File: config.mk
export PLATFORM = asap7
export DESIGN_NAME = semi_auto_nav
export DESIGN_NICKNAME = d
export VERILOG_FILES = /design/src/rtl/nav_pkg.sv /design/src/rtl/nav_edge_detect.sv /design/src/rtl/semi_auto_nav.sv
export SDC_FILE = /design/constraint.sdc
export NUM_CORES = 1
export LEC_CHECK = 0
export BUFFER_PORTS_ARGS = -buffer_cell BUFx3_ASAP7_75t_R
export CAP_MARGIN = 5
export CORE_MARGIN = 1
export CORE_UTILIZATION = 30
export CORNER = WC
export CTS_CLUSTER_SIZE = 14
export DETAILED_ROUTE_END_ITERATION = 8
export GPL_ROUTABILITY_DRIVEN = 0
export PLACE_DENSITY = 0.55
export SLEW_MARGIN = 20
export SYNTH_ARGS = -nofsm -noshare
export SYNTH_HDL_FRONTEND = slang
export SYNTH_SLANG_ARGS = --single-unit
export TNS_END_PERCENT = 50
File: constraint.sdc
# times in ps, capacitances in fF
create_clock -name sys_clk -period 1380 [get_ports sys_clk]
set_input_delay 138 -clock sys_clk [delete_from_list [all_inputs] [get_ports sys_clk]]
set_output_delay 138 -clock sys_clk [all_outputs]
set_load 0.5 [all_outputs]
File: src/rtl/nav_pkg.sv
// Shared encodings for the navigation controllers and the top-level mux.
// Latency: none; constants, types and one pure function.
// Backpressure: not applicable.
package nav_pkg;

  // One-hot motion command sent to the simulator over the UART link
  localparam logic [3:0] MS_STOP  = 4'b0000;
  localparam logic [3:0] MS_FWD   = 4'b0001;
  localparam logic [3:0] MS_BACK  = 4'b0010;
  localparam logic [3:0] MS_LEFT  = 4'b0100;
  localparam logic [3:0] MS_RIGHT = 4'b1000;

  // nav_state encodings
  localparam logic [2:0] ST_IDLE      = 3'd0;
  localparam logic [2:0] ST_FORWARD   = 3'd1;
  localparam logic [2:0] ST_SETTLE    = 3'd2;
  localparam logic [2:0] ST_DECIDE    = 3'd3;
  localparam logic [2:0] ST_WAIT_CMD  = 3'd4;
  localparam logic [2:0] ST_TURN_L    = 3'd5;
  localparam logic [2:0] ST_TURN_R    = 3'd6;
  localparam logic [2:0] ST_TURN_BACK = 3'd7;

  // One bit per direction, 1 = open (no obstacle)
  typedef struct packed {
    logic front;
    logic left;
    logic right;
  } dirs_t;

  // Motion command held while in a given state; a U-turn is two right turns
  function automatic logic [3:0] ms_for_state(input logic [2:0] st);
    logic [3:0] ms;
    case (st)
      ST_FORWARD:   ms = MS_FWD;
      ST_TURN_L:    ms = MS_LEFT;
      ST_TURN_R:    ms = MS_RIGHT;
      ST_TURN_BACK: ms = MS_RIGHT;
      default:      ms = MS_STOP;
    endcase
    return ms;
  endfunction

endpackage

File: src/rtl/nav_edge_detect.sv
// Per-bit rising or falling edge detector against the previous-cycle sample.
// Latency: pulse is combinational from d, valid in the cycle the level changes.
// Backpressure: none; the history register updates every cycle unconditionally.
module nav_edge_detect #(
  parameter int W       = 1,
  parameter bit FALLING = 1'b0
) (
  input  logic         clk,
  input  logic         rst,
  input  logic [W-1:0] d,
  output logic [W-1:0] pulse
);

  logic [W-1:0] d_q;

  // Remember last cycle's level so a level held across any event never re-fires
  always_ff @(posedge clk or posedge rst) begin
    if (rst) d_q <= '0;
    else     d_q <= d;
  end

  assign pulse = FALLING ? (d_q & ~d) : (d & ~d_q);

endmodule

File: src/rtl/semi_auto_nav.sv
// Semi-automatic drive FSM: forward to junction/wall, settle, auto-turn or await user.
// Latency: outputs registered from next state, so they move with nav_state.
// Backpressure: none. SEMI_AUTO_TIMEOUT_EN adds a WAIT_CMD timeout with auto-pick.
module semi_auto_nav
  import nav_pkg::*;
#(
  parameter int unsigned TURN_CYCLES   = 90_000_000,
  parameter int unsigned SETTLE_CYCLES = 20_000_000,
  parameter int unsigned EXIT_CYCLES   = 50_000_000,
  parameter int unsigned WAIT_TIMEOUT  = 500_000_000
) (
  input  logic       sys_clk,
  input  logic       rst,
  input  logic       enable,
  input  logic       front_detector,
  input  logic       left_detector,
  input  logic       right_detector,
  input  logic       back_detector,
  input  logic       cmd_forward,
  input  logic       cmd_left,
  input  logic       cmd_right,
  input  logic       cmd_back,
  output logic [3:0] moving_state,
  output logic [2:0] nav_state,
  output logic       waiting
);

  // Timed states last exactly N cycles: load N-1 on entry, leave when 0.
  // The forward exit window loads N: side events count once it reaches 0.
  localparam logic [31:0] SETTLE_LD = 32'(SETTLE_CYCLES - 1);
  localparam logic [31:0] TURN_LD   = 32'(TURN_CYCLES - 1);
  localparam logic [31:0] BACK_LD   = 32'(2 * TURN_CYCLES - 1);
  localparam logic [31:0] EXIT_LD   = 32'(EXIT_CYCLES);
`ifdef SEMI_AUTO_TIMEOUT_EN
  localparam logic [31:0] WAIT_LD   = 32'(WAIT_TIMEOUT - 1);
`else
  localparam logic [31:0] WAIT_LD   = 32'd0;
  logic [31:0] unused_timeout;
  assign unused_timeout = 32'(WAIT_TIMEOUT);
`endif

  // back_detector is reported by the simulator but plays no part in decisions
  logic unused_back;
  assign unused_back = back_detector;

  logic [2:0]  state, state_nxt;
  logic [31:0] cnt, cnt_nxt;
  logic [1:0]  side_fall;
  logic [3:0]  btn_rise;
  dirs_t       open_dirs;
  logic        acc_fwd, acc_left, acc_right, acc_back;

  nav_edge_detect #(.W(2), .FALLING(1'b1)) u_side_edge (
    .clk   (sys_clk),
    .rst   (rst),
    .d     ({left_detector, right_detector}),
    .pulse (side_fall)
  );

  nav_edge_detect #(.W(4), .FALLING(1'b0)) u_btn_edge (
    .clk   (sys_clk),
    .rst   (rst),
    .d     ({cmd_forward, cmd_left, cmd_right, cmd_back}),
    .pulse (btn_rise)
  );

  assign open_dirs = ~{front_detector, left_detector, right_detector};

  // A button only counts if it points at an open direction; back always counts
  assign acc_fwd   = btn_rise[3] & open_dirs.front;
  assign acc_left  = btn_rise[2] & open_dirs.left;
  assign acc_right = btn_rise[1] & open_dirs.right;
  assign acc_back  = btn_rise[0];

  function automatic logic [31:0] load_for(input logic [2:0] st);
    logic [31:0] v;
    case (st)
      ST_SETTLE:          v = SETTLE_LD;
      ST_TURN_L, ST_TURN_R: v = TURN_LD;
      ST_TURN_BACK:       v = BACK_LD;
      ST_FORWARD:         v = EXIT_LD;
      ST_WAIT_CMD:        v = WAIT_LD;
      default:            v = 32'd0;
    endcase
    return v;
  endfunction

`ifdef SEMI_AUTO_TIMEOUT_EN
  // Unattended choice prefers straight on, then right, then left
  function automatic logic [2:0] timeout_pick(input dirs_t o);
    logic [2:0] st;
    if (o.front)      st = ST_FORWARD;
    else if (o.right) st = ST_TURN_R;
    else if (o.left)  st = ST_TURN_L;
    else              st = ST_TURN_BACK;
    return st;
  endfunction
`endif

  // Next-state decision; dropping enable overrides everything
  always_comb begin
    state_nxt = state;
    case (state)
      ST_IDLE: state_nxt = ST_SETTLE;
      ST_FORWARD: begin
        if (front_detector || ((|side_fall) && (cnt == 32'd0)))
          state_nxt = ST_SETTLE;
      end
      ST_SETTLE: begin
        if (cnt == 32'd0) state_nxt = ST_DECIDE;
      end
      ST_DECIDE: begin
        case (open_dirs)
          3'b000:  state_nxt = ST_TURN_BACK;
          3'b100:  state_nxt = ST_FORWARD;
          3'b010:  state_nxt = ST_TURN_L;
          3'b001:  state_nxt = ST_TURN_R;
          default: state_nxt = ST_WAIT_CMD;
        endcase
      end
      ST_WAIT_CMD: begin
        if (acc_fwd)        state_nxt = ST_FORWARD;
        else if (acc_left)  state_nxt = ST_TURN_L;
        else if (acc_right) state_nxt = ST_TURN_R;
        else if (acc_back)  state_nxt = ST_TURN_BACK;
`ifdef SEMI_AUTO_TIMEOUT_EN
        else if (cnt == 32'd0) state_nxt = timeout_pick(open_dirs);
`endif
      end
      ST_TURN_L, ST_TURN_R, ST_TURN_BACK: begin
        if (cnt == 32'd0) state_nxt = ST_FORWARD;
      end
      default: state_nxt = ST_IDLE;
    endcase
    if (!enable) state_nxt = ST_IDLE;
  end

  // Shared down-counter: saturates at 0 and reloads on every state entry
  always_comb begin
    cnt_nxt = (cnt == 32'd0) ? 32'd0 : cnt - 32'd1;
    if (state_nxt != state) cnt_nxt = load_for(state_nxt);
  end

  // State, counter and registered outputs all advance together
  always_ff @(posedge sys_clk or posedge rst) begin
    if (rst) begin
      state        <= ST_IDLE;
      cnt          <= 32'd0;
      moving_state <= MS_STOP;
      waiting      <= 1'b0;
    end else begin
      state        <= state_nxt;
      cnt          <= cnt_nxt;
      moving_state <= ms_for_state(state_nxt);
      waiting      <= (state_nxt == ST_WAIT_CMD);
    end
  end

  assign nav_state = state;

endmodule
==> results of run 1 <==
## power by group through the flow
stage	Clock [mW]	Combinational (mW)	Sequential, mW
after global placement	0	0.0142	0.0265
final	0.0175	0.0143	0.0260
after floorplan	0	0.0134	0.0263
after CTS	0.0179	0.0143	0.0260
after global routing	0.0186	0.0150	0.0262
after detailed placement	0	0.0142	0.0266
## per-layer routing
layer,vias to the layer above,part of all wire [%]
M2,1459,42
M4,15,4.6
M3,82,52
M7,-,0
M1,946,-
M5,0,1.4
M6,0,0
## synth_stat cells (8+ instances only)
cell         instances
INVx1               17
XNOR2x2             28
AND2x2              15
AOI21x1              8
AND3x1              22
OR2x2               12
DFFASRHQNx1         45
AO21x1              21
AND4x1               8
BUFx3                9
AO32x1              10
## final timing paths
kind,slack (ps),cells past startpoint,end
min in group asynchronous,71,2,cnt[6]
hold reg to reg,92,1,cnt[31]
max in group asynchronous,1143,3,nav_state[0]
hold / removal,51,1,u_btn_edge.d_q[3]
setup / recovery,681,9,cnt[20]
setup reg to reg,681,9,cnt[20]
## layout make-up
| class | instances | area [um2] |
|---|---|---|
| fill | 606 | 81.2 |
| multi-input combinational | 172 | 19.6 |
| sequential | 45 | 17.1 |
| tap | 82 | 2.39 |
| tie | 46 | 2.01 |
| timing repair buffer | 18 | 1.55 |
| inverter | 19 | 0.875 |
| clock buffer | 7 | 0.758 |
| clock inverter | 1 | 0.0729 |
## logic make-up (layout without fill, tap and decap cells)
logic type | Yosys count | count (layout) | synth area share [%]
AOI/OAI and AO/OA | 61 | 61 | 18.0
xor gates and xnor gates | 29 | 29 | 11.9
buffers and inverters | 36 | 45 | 6.08
DFF | 45 | 45 | 43.6
other | 2 | 46 | 0.224
and+or+nand+nor | 82 | 82 | 20.2
## sequential cells by signal (all words and copies together), names as in the netlist
name / count
cnt: 32
waiting: 1
moving_state: 3
u_side_edge.d_q: 2
u_btn_edge.d_q: 4
nav_state: 3
## critical path: cells and delay by family (launching register included)
kind	cells	cell delay [ps]
XOR/XNOR	1	68
AND/OR/NAND/NOR	4	227
flip-flops	1	118
AO/OA/AOI/OAI	3	164
buffers and inverters	1	88
## metrics by stage
| step | instance area (um2) | instances | power (mW) |
|---|---|---|---|
| floorplan | 41.0 | 299 | 0.0396 |
| global placement | 43.5 | 382 | 0.0408 |
| detailed placement | 43.5 | 382 | 0.0409 |
| CTS | 44.3 | 390 | 0.0582 |
| global route | 44.3 | 390 | 0.0598 |
| finish | 44.3 | 390 | 0.0577 |
## cells in the final DEF (no fill, tap or decap), types with 2 or more instances in the layout
master	synthesis	routed
DFFASRHQNx1	45	45
TIEHIx1	1	45
XNOR2x2	28	28
AND3x1	22	22
AO21x1	21	21
INVx1	17	16
BUFx3	9	16
AND2x2	15	15
OR2x2	12	12
AO32x1	10	10
AND4x1	8	8
AOI21x1	8	8
NAND2x1	6	6
NOR2x1	5	5
OR3x1	5	5
AO22x2	5	5
BUFx4	0	5
OA211x2	4	4
OA21x2	4	4
INVx2	2	3
AND4x2	3	3
BUFx2	6	3
AO221x2	2	2
AOI211x1	2	2
OA31x2	2	2
==> reports/qor.yml, run 1 <==
status: "completed"
power.switching_mw: 0.0186
firstDrtPassIters: 2
post-dp-hpwl_um: 513
drive_above_1_share_pct: 35.1
power_density_nw_per_um2: 1300
drt_drc_violations_left: 0
postRouteAntennaNets: 0
dr_wl_m4_um: 32
vias: 2502
synth_top_area_share_pct: 43.6
worstMarginPinSlew_ps: 199
max_freq_mhz: 1430
crit_start: "cnt[0]"
synth_seq_cells: 45
tritoncts: "built"
ios: 19
die_x_um: 13.4
cp_data_required_time_ps: 1433
switching_share_pct: 32.2
use_m3_pct: 10.4
syn_area_per_cell_um2: 0.153
wl_per_cell_um: 1.79
grt_use_m4_pct: 1.29
grt.m2_usage_pct: 11.3
vias_per_cell: 6.42
num_antenna_cells: 0
ys_seq_area_share_pct: 43.6
rsz0062_at_grt: "no"
clkTransAtPathRegs_ps: 39
grt_max_degree: 31
worst_path_max_delay_cell: "DFFASRHQNx1"
finalCritPeriodShare_pct: 50.7
wl_m3_um: 362
fin_skew_ps: 5.55
finalCriticalPeriod_ps: 699
setup_viol: 0
worst_setup_path_end_kind: "flop"
cts_root_buf: "BUFx4"
p_int_mw: 0.0387
synth_async_sr_flop_share_pct: 100
start_util_pct: 31.2
synth_cells: 255
htreeDepth: 2
postCtsHoldBufs: 0
p_comb_share_pct: 24.8
hold_start: "cmd_forward"
dp_slack_ps: 681
reg2reg_from: "cnt[0]"
cap_violations: 0
grt-busiest-layer: "M2"
cts.sinks: 45
pwr-share-clk_pct: 30.3
die_h_um: 13.4
leakagePower_nw: 458
path_class: "flop to flop"
whs_ps: 51.3
maxSlewHeadroom_pct: 37.8
start_kind: "flop"
synth.area.top_cells: "DFFASRHQNx1, XNOR2x2, AND3x1"
wl_um: 699
rows: 41
peakVddDrop_v: 0.000421
cts_resized: 0
yosysTopAreaCell: "DFFASRHQNx1"
final_max_slew_viol_count: 0
grt_pass1_wl_um: 1150
grt_pass1_vias: 2337
ys_warn_count: 1
worst_slack_ps: 681
crit_fanout: 30
setup_tns_ps: 0
netlist_area_um2: 39.1
synthDistinctLibCells: 36
ys.flop_type: "DFFASRHQNx1"
die_area_um2: 180
hold_violations: 0
cts_setup_buffers: 0
grt_usage_pct: 4.93
clock_latency_ps: 82
nets: 318
cts_buffers: 5
drt_iter0_drc: 41
coreArea_um2: 126
overflow: 0
cpPeakStageDelay_ps: 118
holdCritPathClass: "input port to flop"
area_growth_pct: 13.3
seq_power_share_pct: 45.0
portBuffers: 16
clockBufferDepth: 2
final_util_pct: 35.3
cp.arrival_ps: 752
crit_chain: "AND4x2 > AND3x4 > AND5x2 > AO221x2 > OA21x2 > XNOR2x2 > NOR3x1 > BUFx2 > AO32x1"
wl_m2_um: 293
Power figures use the tool's default switching activity.
==> run 2: changes to the inputs <==
Settings changed: ABC_AREA from default to 1, PLACE_DENSITY 0.55 to 0.57.
Clock period 1380 ps to 570 ps, I/O delays scaled along.
==> run 2 against run 1 <==
  * Critical path depth up 5
  * Worst setup slack worse by 680 ps
  * Routed wire length up 16%
  * Count of clock-buffer cells in the layout unchanged
  * Worst hold slack worse by 29 ps
  * Utilization up 4.4 points
  * Flip-flop and latch count unchanged
  * Global-route usage up 0.43 points
  * Combinational power rose to 3.0 times the previous value
  * Clock skew up 1.0 ps
  * Synthesized cell count up 27%
  * Largest power group unchanged
==> reports/qor.yml, run 2 <==
worstMarginPinSlew_ps: 124  # -74.8 ps
synth_seq_cells: 45  # unchanged
wl_m2_um: 343  # +17%
post-dp-hpwl_um: 606  # +18%
ys.flop_type: "DFFASRHQNx1"
fin_skew_ps: 6.55  # +1.00 ps
dp_slack_ps: -11.8  # -693 ps
die_x_um: 14.1  # +4.7%
dp.cells: 512  # +34%
maxSlewHeadroom_pct: 61.1  # +23 points
postRouteAntennaNets: 0  # unchanged
final_util_pct: 39.6  # +4.4 points
finalCritPeriodShare_pct: 99.4  # +49 points
top_regs: "cnt: 32 flops, u_btn_edge.d_q: 4 flops"
dr_wl_m4_um: 38  # +19%
crit_fanout: 5  # -83%
synthDistinctLibCells: 26  # -28%
wl_um: 812  # +16%
finalCriticalPeriod_ps: 567  # -132 ps
nets: 475  # +49%
cap_violations: 0  # unchanged
num_antenna_cells: 0  # unchanged
power_density_nw_per_um2: 2500  # +92%
leakagePower_nw: 621  # +36%
synth_async_sr_flop_share_pct: 100  # unchanged
max_freq_mhz: 1760  # +23%
final_max_slew_viol_count: 0  # unchanged
ios: 19  # unchanged
portBuffers: 16  # unchanged
drive_above_1_share_pct: 31.3  # -3.8 points
cts.sinks: 45  # unchanged
clockBufferDepth: 2  # unchanged
overflow: 0  # unchanged
cp.arrival_ps: 620  # -132 ps
netlist_area_um2: 43.6  # +11%
firstDrtPassIters: 4  # +2
holdCritPathClass: "input port to flop"
grt_usage_pct: 5.36  # +0.43 points
drt_iter0_drc: 26  # -37%
reg2reg_from: "cnt[0]"
vias_per_cell: 5.65  # -12%
layout.cells.non_filler: 552  # +42%
min_path_cells: 3  # +2
hold_start: "cmd_forward"
final_cell_mix: "BUFx2, OAI21x1, NAND2x1"
tritoncts: "built"
coreArea_um2: 142  # +13%
reg2reg_setup_slack_ps: 3  # -678 ps
worstReg2RegEnd: "cnt[22]"
cts_buffers: 5  # unchanged
start_util_pct: 30.6  # -0.56 points
htreeDepth: 2  # unchanged
peakVddDrop_v: 0.000764  # +81%
setup_tns_ps: 0  # unchanged
status: "completed"
die_area_um2: 197  # +9.7%
grt_pass1_wl_um: 1340  # +17%
rsz0062_at_grt: "yes"
area_growth_pct: 29.6
hold_violations: 0  # unchanged
cts_root_buf: "BUFx4"
vias: 3121  # +25%
clock_latency_ps: 83  # about the same
worst_slack_ps: 3.22  # -678 ps
die_h_um: 14.1  # +4.7%
synth_cells: 323  # +27%
whs_ps: 22.4  # -29.0 ps
ys_seq_area_share_pct: 39.1  # -4.5 points
synth_common_cells: "NAND2x1, OAI21x1, DFFASRHQNx1"
path_class: "flop to flop"
ys_warn_count: 1  # unchanged
grt_pass1_vias: 2860  # +22%
grt_max_degree: 37  # +19%
start_kind: "flop"
wl_per_cell_um: 1.47  # -18%
worst_setup_path_end_kind: "flop"
synth_top_area_share_pct: 39.1  # -4.5 points
cp_data_required_time_ps: 624  # -810 ps
rr_worst_depth: 14  # +5
wl_m3_um: 415  # +15%
design_area_um2: 56.5  # +27%
largest_reg_flops: 32  # unchanged
yosysTopAreaCell: "DFFASRHQNx1"
synth.area.top_cells: "DFFASRHQNx1, OAI21x1, NAND2x1"
top_register: "cnt"
placed_area_um2: 52.6  # +21%
clkTransAtPathRegs_ps: 37  # -2 ps
finalPower_mw: 0.141  # +140%
final_common_cell: "BUFx2"
setup_viol: 0  # unchanged
rows: 44  # +7.3%
hold_path_end: "u_btn_edge.d_q[3]"
drt_drc_violations_left: 0  # unchanged
syn_area_per_cell_um2: 0.135  # -12%
## run 2: cell types whose count changed after synthesis, moves of 8 or more
cell,change
AND3x1,-12
AO32x1,-10
AO21x1,-8
NAND3x1,+9
OR2x2,-10
INVx1,+24
AOI21x1,+8
OAI21x1,+49
NAND2x1,+44
NOR2x1,+26
XNOR2x2,-22
## run 2: per-layer routing
layer  up-vias  track usage [%]  share of wire (%)
M7           -                0                  0
M6           0                0                  0
M5           0             1.37                1.7
M4          12             1.48                4.7
M3          81             10.9                 51
M2        1753             12.3                 42
M1        1275                -                  -
## run 2: area by class of cell
cell class,count,area [um2]
tie,46,2.01
clock buffer,7,0.758
inverter,43,1.95
sequential,45,17.1
multi-input combinational,225,24.1
tap,88,2.57
timing repair buffer,98,7.99
fill,712,85.9
## run 2: cells by family after synthesis
logic type                Yosys count  synth area share (%)
AOI/OAI and AO/OA                  86                  22.1
xor gates and xnor gates           11                  4.05
buffers and inverters              51                  5.82
DFF                                45                  39.1
other                               2                 0.201
and+or+nand+nor                   128                  28.7
## run 2: worst max-delay path: stages, from the launching register on
cell and delay, ps:
DFFASRHQNx1 111, NAND2x2 42, NOR2x2 27, NAND2x2 27, NOR2x2 30, NAND2x2 35, AOI21x1 30, INVx1 21
OAI21x1 25, NAND2x1 29, INVx1 24, OAI21x1 43, BUFx3 46, OAI21x1 27, OAI21x1 17
## run 2: repair_timing
action | 4_1_cts | 5_1_grt
hold buffers | 12 | 2
endpoints found under the hold margin | 6 | 5
pin swaps | 3 | 17
setup endpoints to repair | 21 | 32
resized for setup | 2 | 11
setup buffers | 1 | 16
## run 2: worst max path at each step
stage | start | end | slack (ps) | cells past startpoint
6_report | cnt[0] | cnt[22] | 3 | 14
5_1_grt | cnt[11] | cnt[22] | -22 | 14
4_1_cts | cnt[9] | cnt[17] | -3 | 13
3_5_place_dp | cnt[18] | cnt[26] | -12 | 13
3_3_place_gp | cnt[18] | cnt[30] | -7 | 13
2_1_floorplan | cnt[0] | cnt[0] | -30 | 13
## run 2: power breakdown
group | total (mW) | internal [mW] | switching, mW | leakage, nW
sequential | 0.0574 | 0.0540 | 0.00324 | 94.5
combinational | 0.0430 | 0.0191 | 0.0234 | 514
clock | 0.0406 | 0.0184 | 0.0223 | 12.5
==> run 3: changes to the inputs <==
Settings changed: CORE_ASPECT_RATIO from default to 1.75, CTS_BUF_LIST from default to BUFx16f_ASAP7_75t_R.
==> run 3 against run 2 <==
  * Cell area is 0.54% higher
  * Clock skew down 2.6 ps
  * Sequential power up 0.9%
  * Routed wire length is 6.4% higher
  * Clock power increased by 89%
  * Critical path type unchanged
==> reports/qor.yml, run 3 (same netlist as run 2, synthesis figures left out) <==
clock_latency_ps: 57  # -25 ps
finalCritPeriodShare_pct: 96.2  # -3.2 points
leakagePower_nw: 616  # -0.86%
rows: 58  # +32%
postRouteAntennaNets: 0  # unchanged
grt.m2_usage_pct: 8.86  # -3.5 points
whs_ps: 1.64  # -20.7 ps
grt_max_degree: 35  # -5.4%
grt_pass1_vias: 3088  # +8.0%
worst_slack_ps: 21.6  # +18.3 ps
tritoncts: "built"
worstMarginPinSlew_ps: 181  # +56.6 ps
wl_per_cell_um: 1.53  # +4.3%
clockBufferDepth: 2  # unchanged
htreeDepth: 2  # unchanged
dp_slack_ps: -2.44  # +9.32 ps
firstDrtPassIters: 3  # -1
cap_violations: 0  # unchanged
die_x_um: 11.1  # -21%
crit_fanout: 9  # +4
crit_chain: "INVx1 > AND3x1 > BUFx2 > INVx1 > OAI22x1 > OAI21x1 > XOR2x2 > AOI21x1 > NAND2x2 > BUFx3 > OAI21x1"
holdCritPathClass: "input port to flop"
grt-busiest-layer: "M3"
cpPeakStageDelay_ps: 114  # +3 ps
coreArea_um2: 142  # -0.25%
num_antenna_cells: 0  # unchanged
final_max_slew_viol_count: 0  # unchanged
start_kind: "flop"
grt_usage_pct: 5.55  # +0.19 points
worst_setup_path_end_kind: "flop"
largest_reg_flops: 32  # unchanged
cts_buffers: 5  # unchanged
ios: 19  # unchanged
cts.sinks: 45  # unchanged
cp_data_required_time_ps: 592  # -32 ps
portBuffers: 16  # unchanged
status: "completed"
finalCriticalPeriod_ps: 548  # -18.3 ps
use_m3_pct: 14.5  # +3.6 points
worst_path_max_delay_cell: "DFFASRHQNx1"
setup_viol: 0  # unchanged
wl_um: 864  # +6.4%
drive_above_1_share_pct: 28.2  # -3.1 points
post-dp-hpwl_um: 692  # +14%
peakVddDrop_v: 0.00133  # +75%
top_regs: "cnt: 32 flops, u_btn_edge.d_q: 4 flops"
area_growth_pct: 30.3
cp.arrival_ps: 570  # -50 ps
drt_iter0_drc: 35  # +35%
overflow: 0  # unchanged
cp_num_buf_inv: 4  # +1
grt_use_m4_pct: 0.994  # -0.48 points
top_register: "cnt"
seqCellArea_um2: 17.1  # unchanged
rsz0062_at_grt: "yes"
die_area_um2: 199  # +0.96%
die_h_um: 17.9  # +28%
power_density_nw_per_um2: 3110  # +24%
start_util_pct: 30.7  # +0.075 points
grt_pass1_wl_um: 1400  # +4.2%
critical-path-top-delay-family: "buffers and inverters"
fin_skew_ps: 3.97  # -2.58 ps
cts_root_buf: "BUFx16f"
hold_violations: 0  # unchanged
final_common_cell: "BUFx2"
max_freq_mhz: 1820  # +3.3%
clkTransAtPathRegs_ps: 17  # -21 ps
path_class: "flop to flop"
fill_cells: 738  # +3.7%
multi_input_area_um2: 24.0  # -0.48%
vias: 3011  # -3.5%
setup_tns_ps: 0  # unchanged
nets: 458  # -3.6%
final_cell_mix: "BUFx2, OAI21x1, NAND2x1"
vias_per_cell: 5.35  # -5.4%
maxSlewHeadroom_pct: 43.4  # -18 points
drt_drc_violations_left: 0  # unchanged
run 3: per-layer routing:
layer	vias up	wire length (um)
M1	1241	-
M2	1696	258
M3	57	558
M4	17	26
M5	0	21
M6	0	0
M7	-	0
run 3: worst paths after layout:
path,slack [ps],to,cells past startpoint,from
max,22,cnt[24],11,nav_state[2]
min,2,u_btn_edge.d_q[1],1,cmd_right
max reg2reg,22,cnt[24],11,nav_state[2]
min reg2reg,117,cnt[31],2,cnt[31]
max in group asynchronous,416,cnt[22],4,rst
min in group asynchronous,22,nav_state[0],2,rst
run 3: power breakdown:
group | internal (mW) | switching (mW) | leakage, nW
Combinational | 0.0179 | 0.0235 | 484
Clock | 0.0483 | 0.0282 | 37.5
Sequential | 0.0547 | 0.00311 | 94.5
Total | 0.121 | 0.0549 | 616
run 3: cell type report:
| cell class | instances | share of cell area, % |
|---|---|---|
| clock buffer | 5 | 2.82 |
| tap | 116 | 5.96 |
| timing repair buffer | 81 | 11.6 |
| clock inverter | 2 | 0.257 |
| sequential | 45 | 30.0 |
| inverter | 43 | 3.44 |
| multi-input combinational | 225 | 42.3 |
| tie | 46 | 3.54 |
run 3: stage by stage:
stage	utilization, %	power (mW)	cells	area [um2]
after floorplan	-	0.0892	367	45.6
after global routing	40.0	0.182	563	56.8
after CTS	38.8	0.175	546	55.1
final	40.0	0.176	563	56.8
after detailed placement	37.5	0.0977	538	53.2
after global placement	37.5	0.0974	538	53.2
run 3: timing repair:
item	in CTS	in global routing
hold buffers	0	3
resized for setup	0	13
endpoints found under the setup margin	18	32
setup buffers	1	12
endpoints found under the hold margin	0	3
pin swaps	0	14
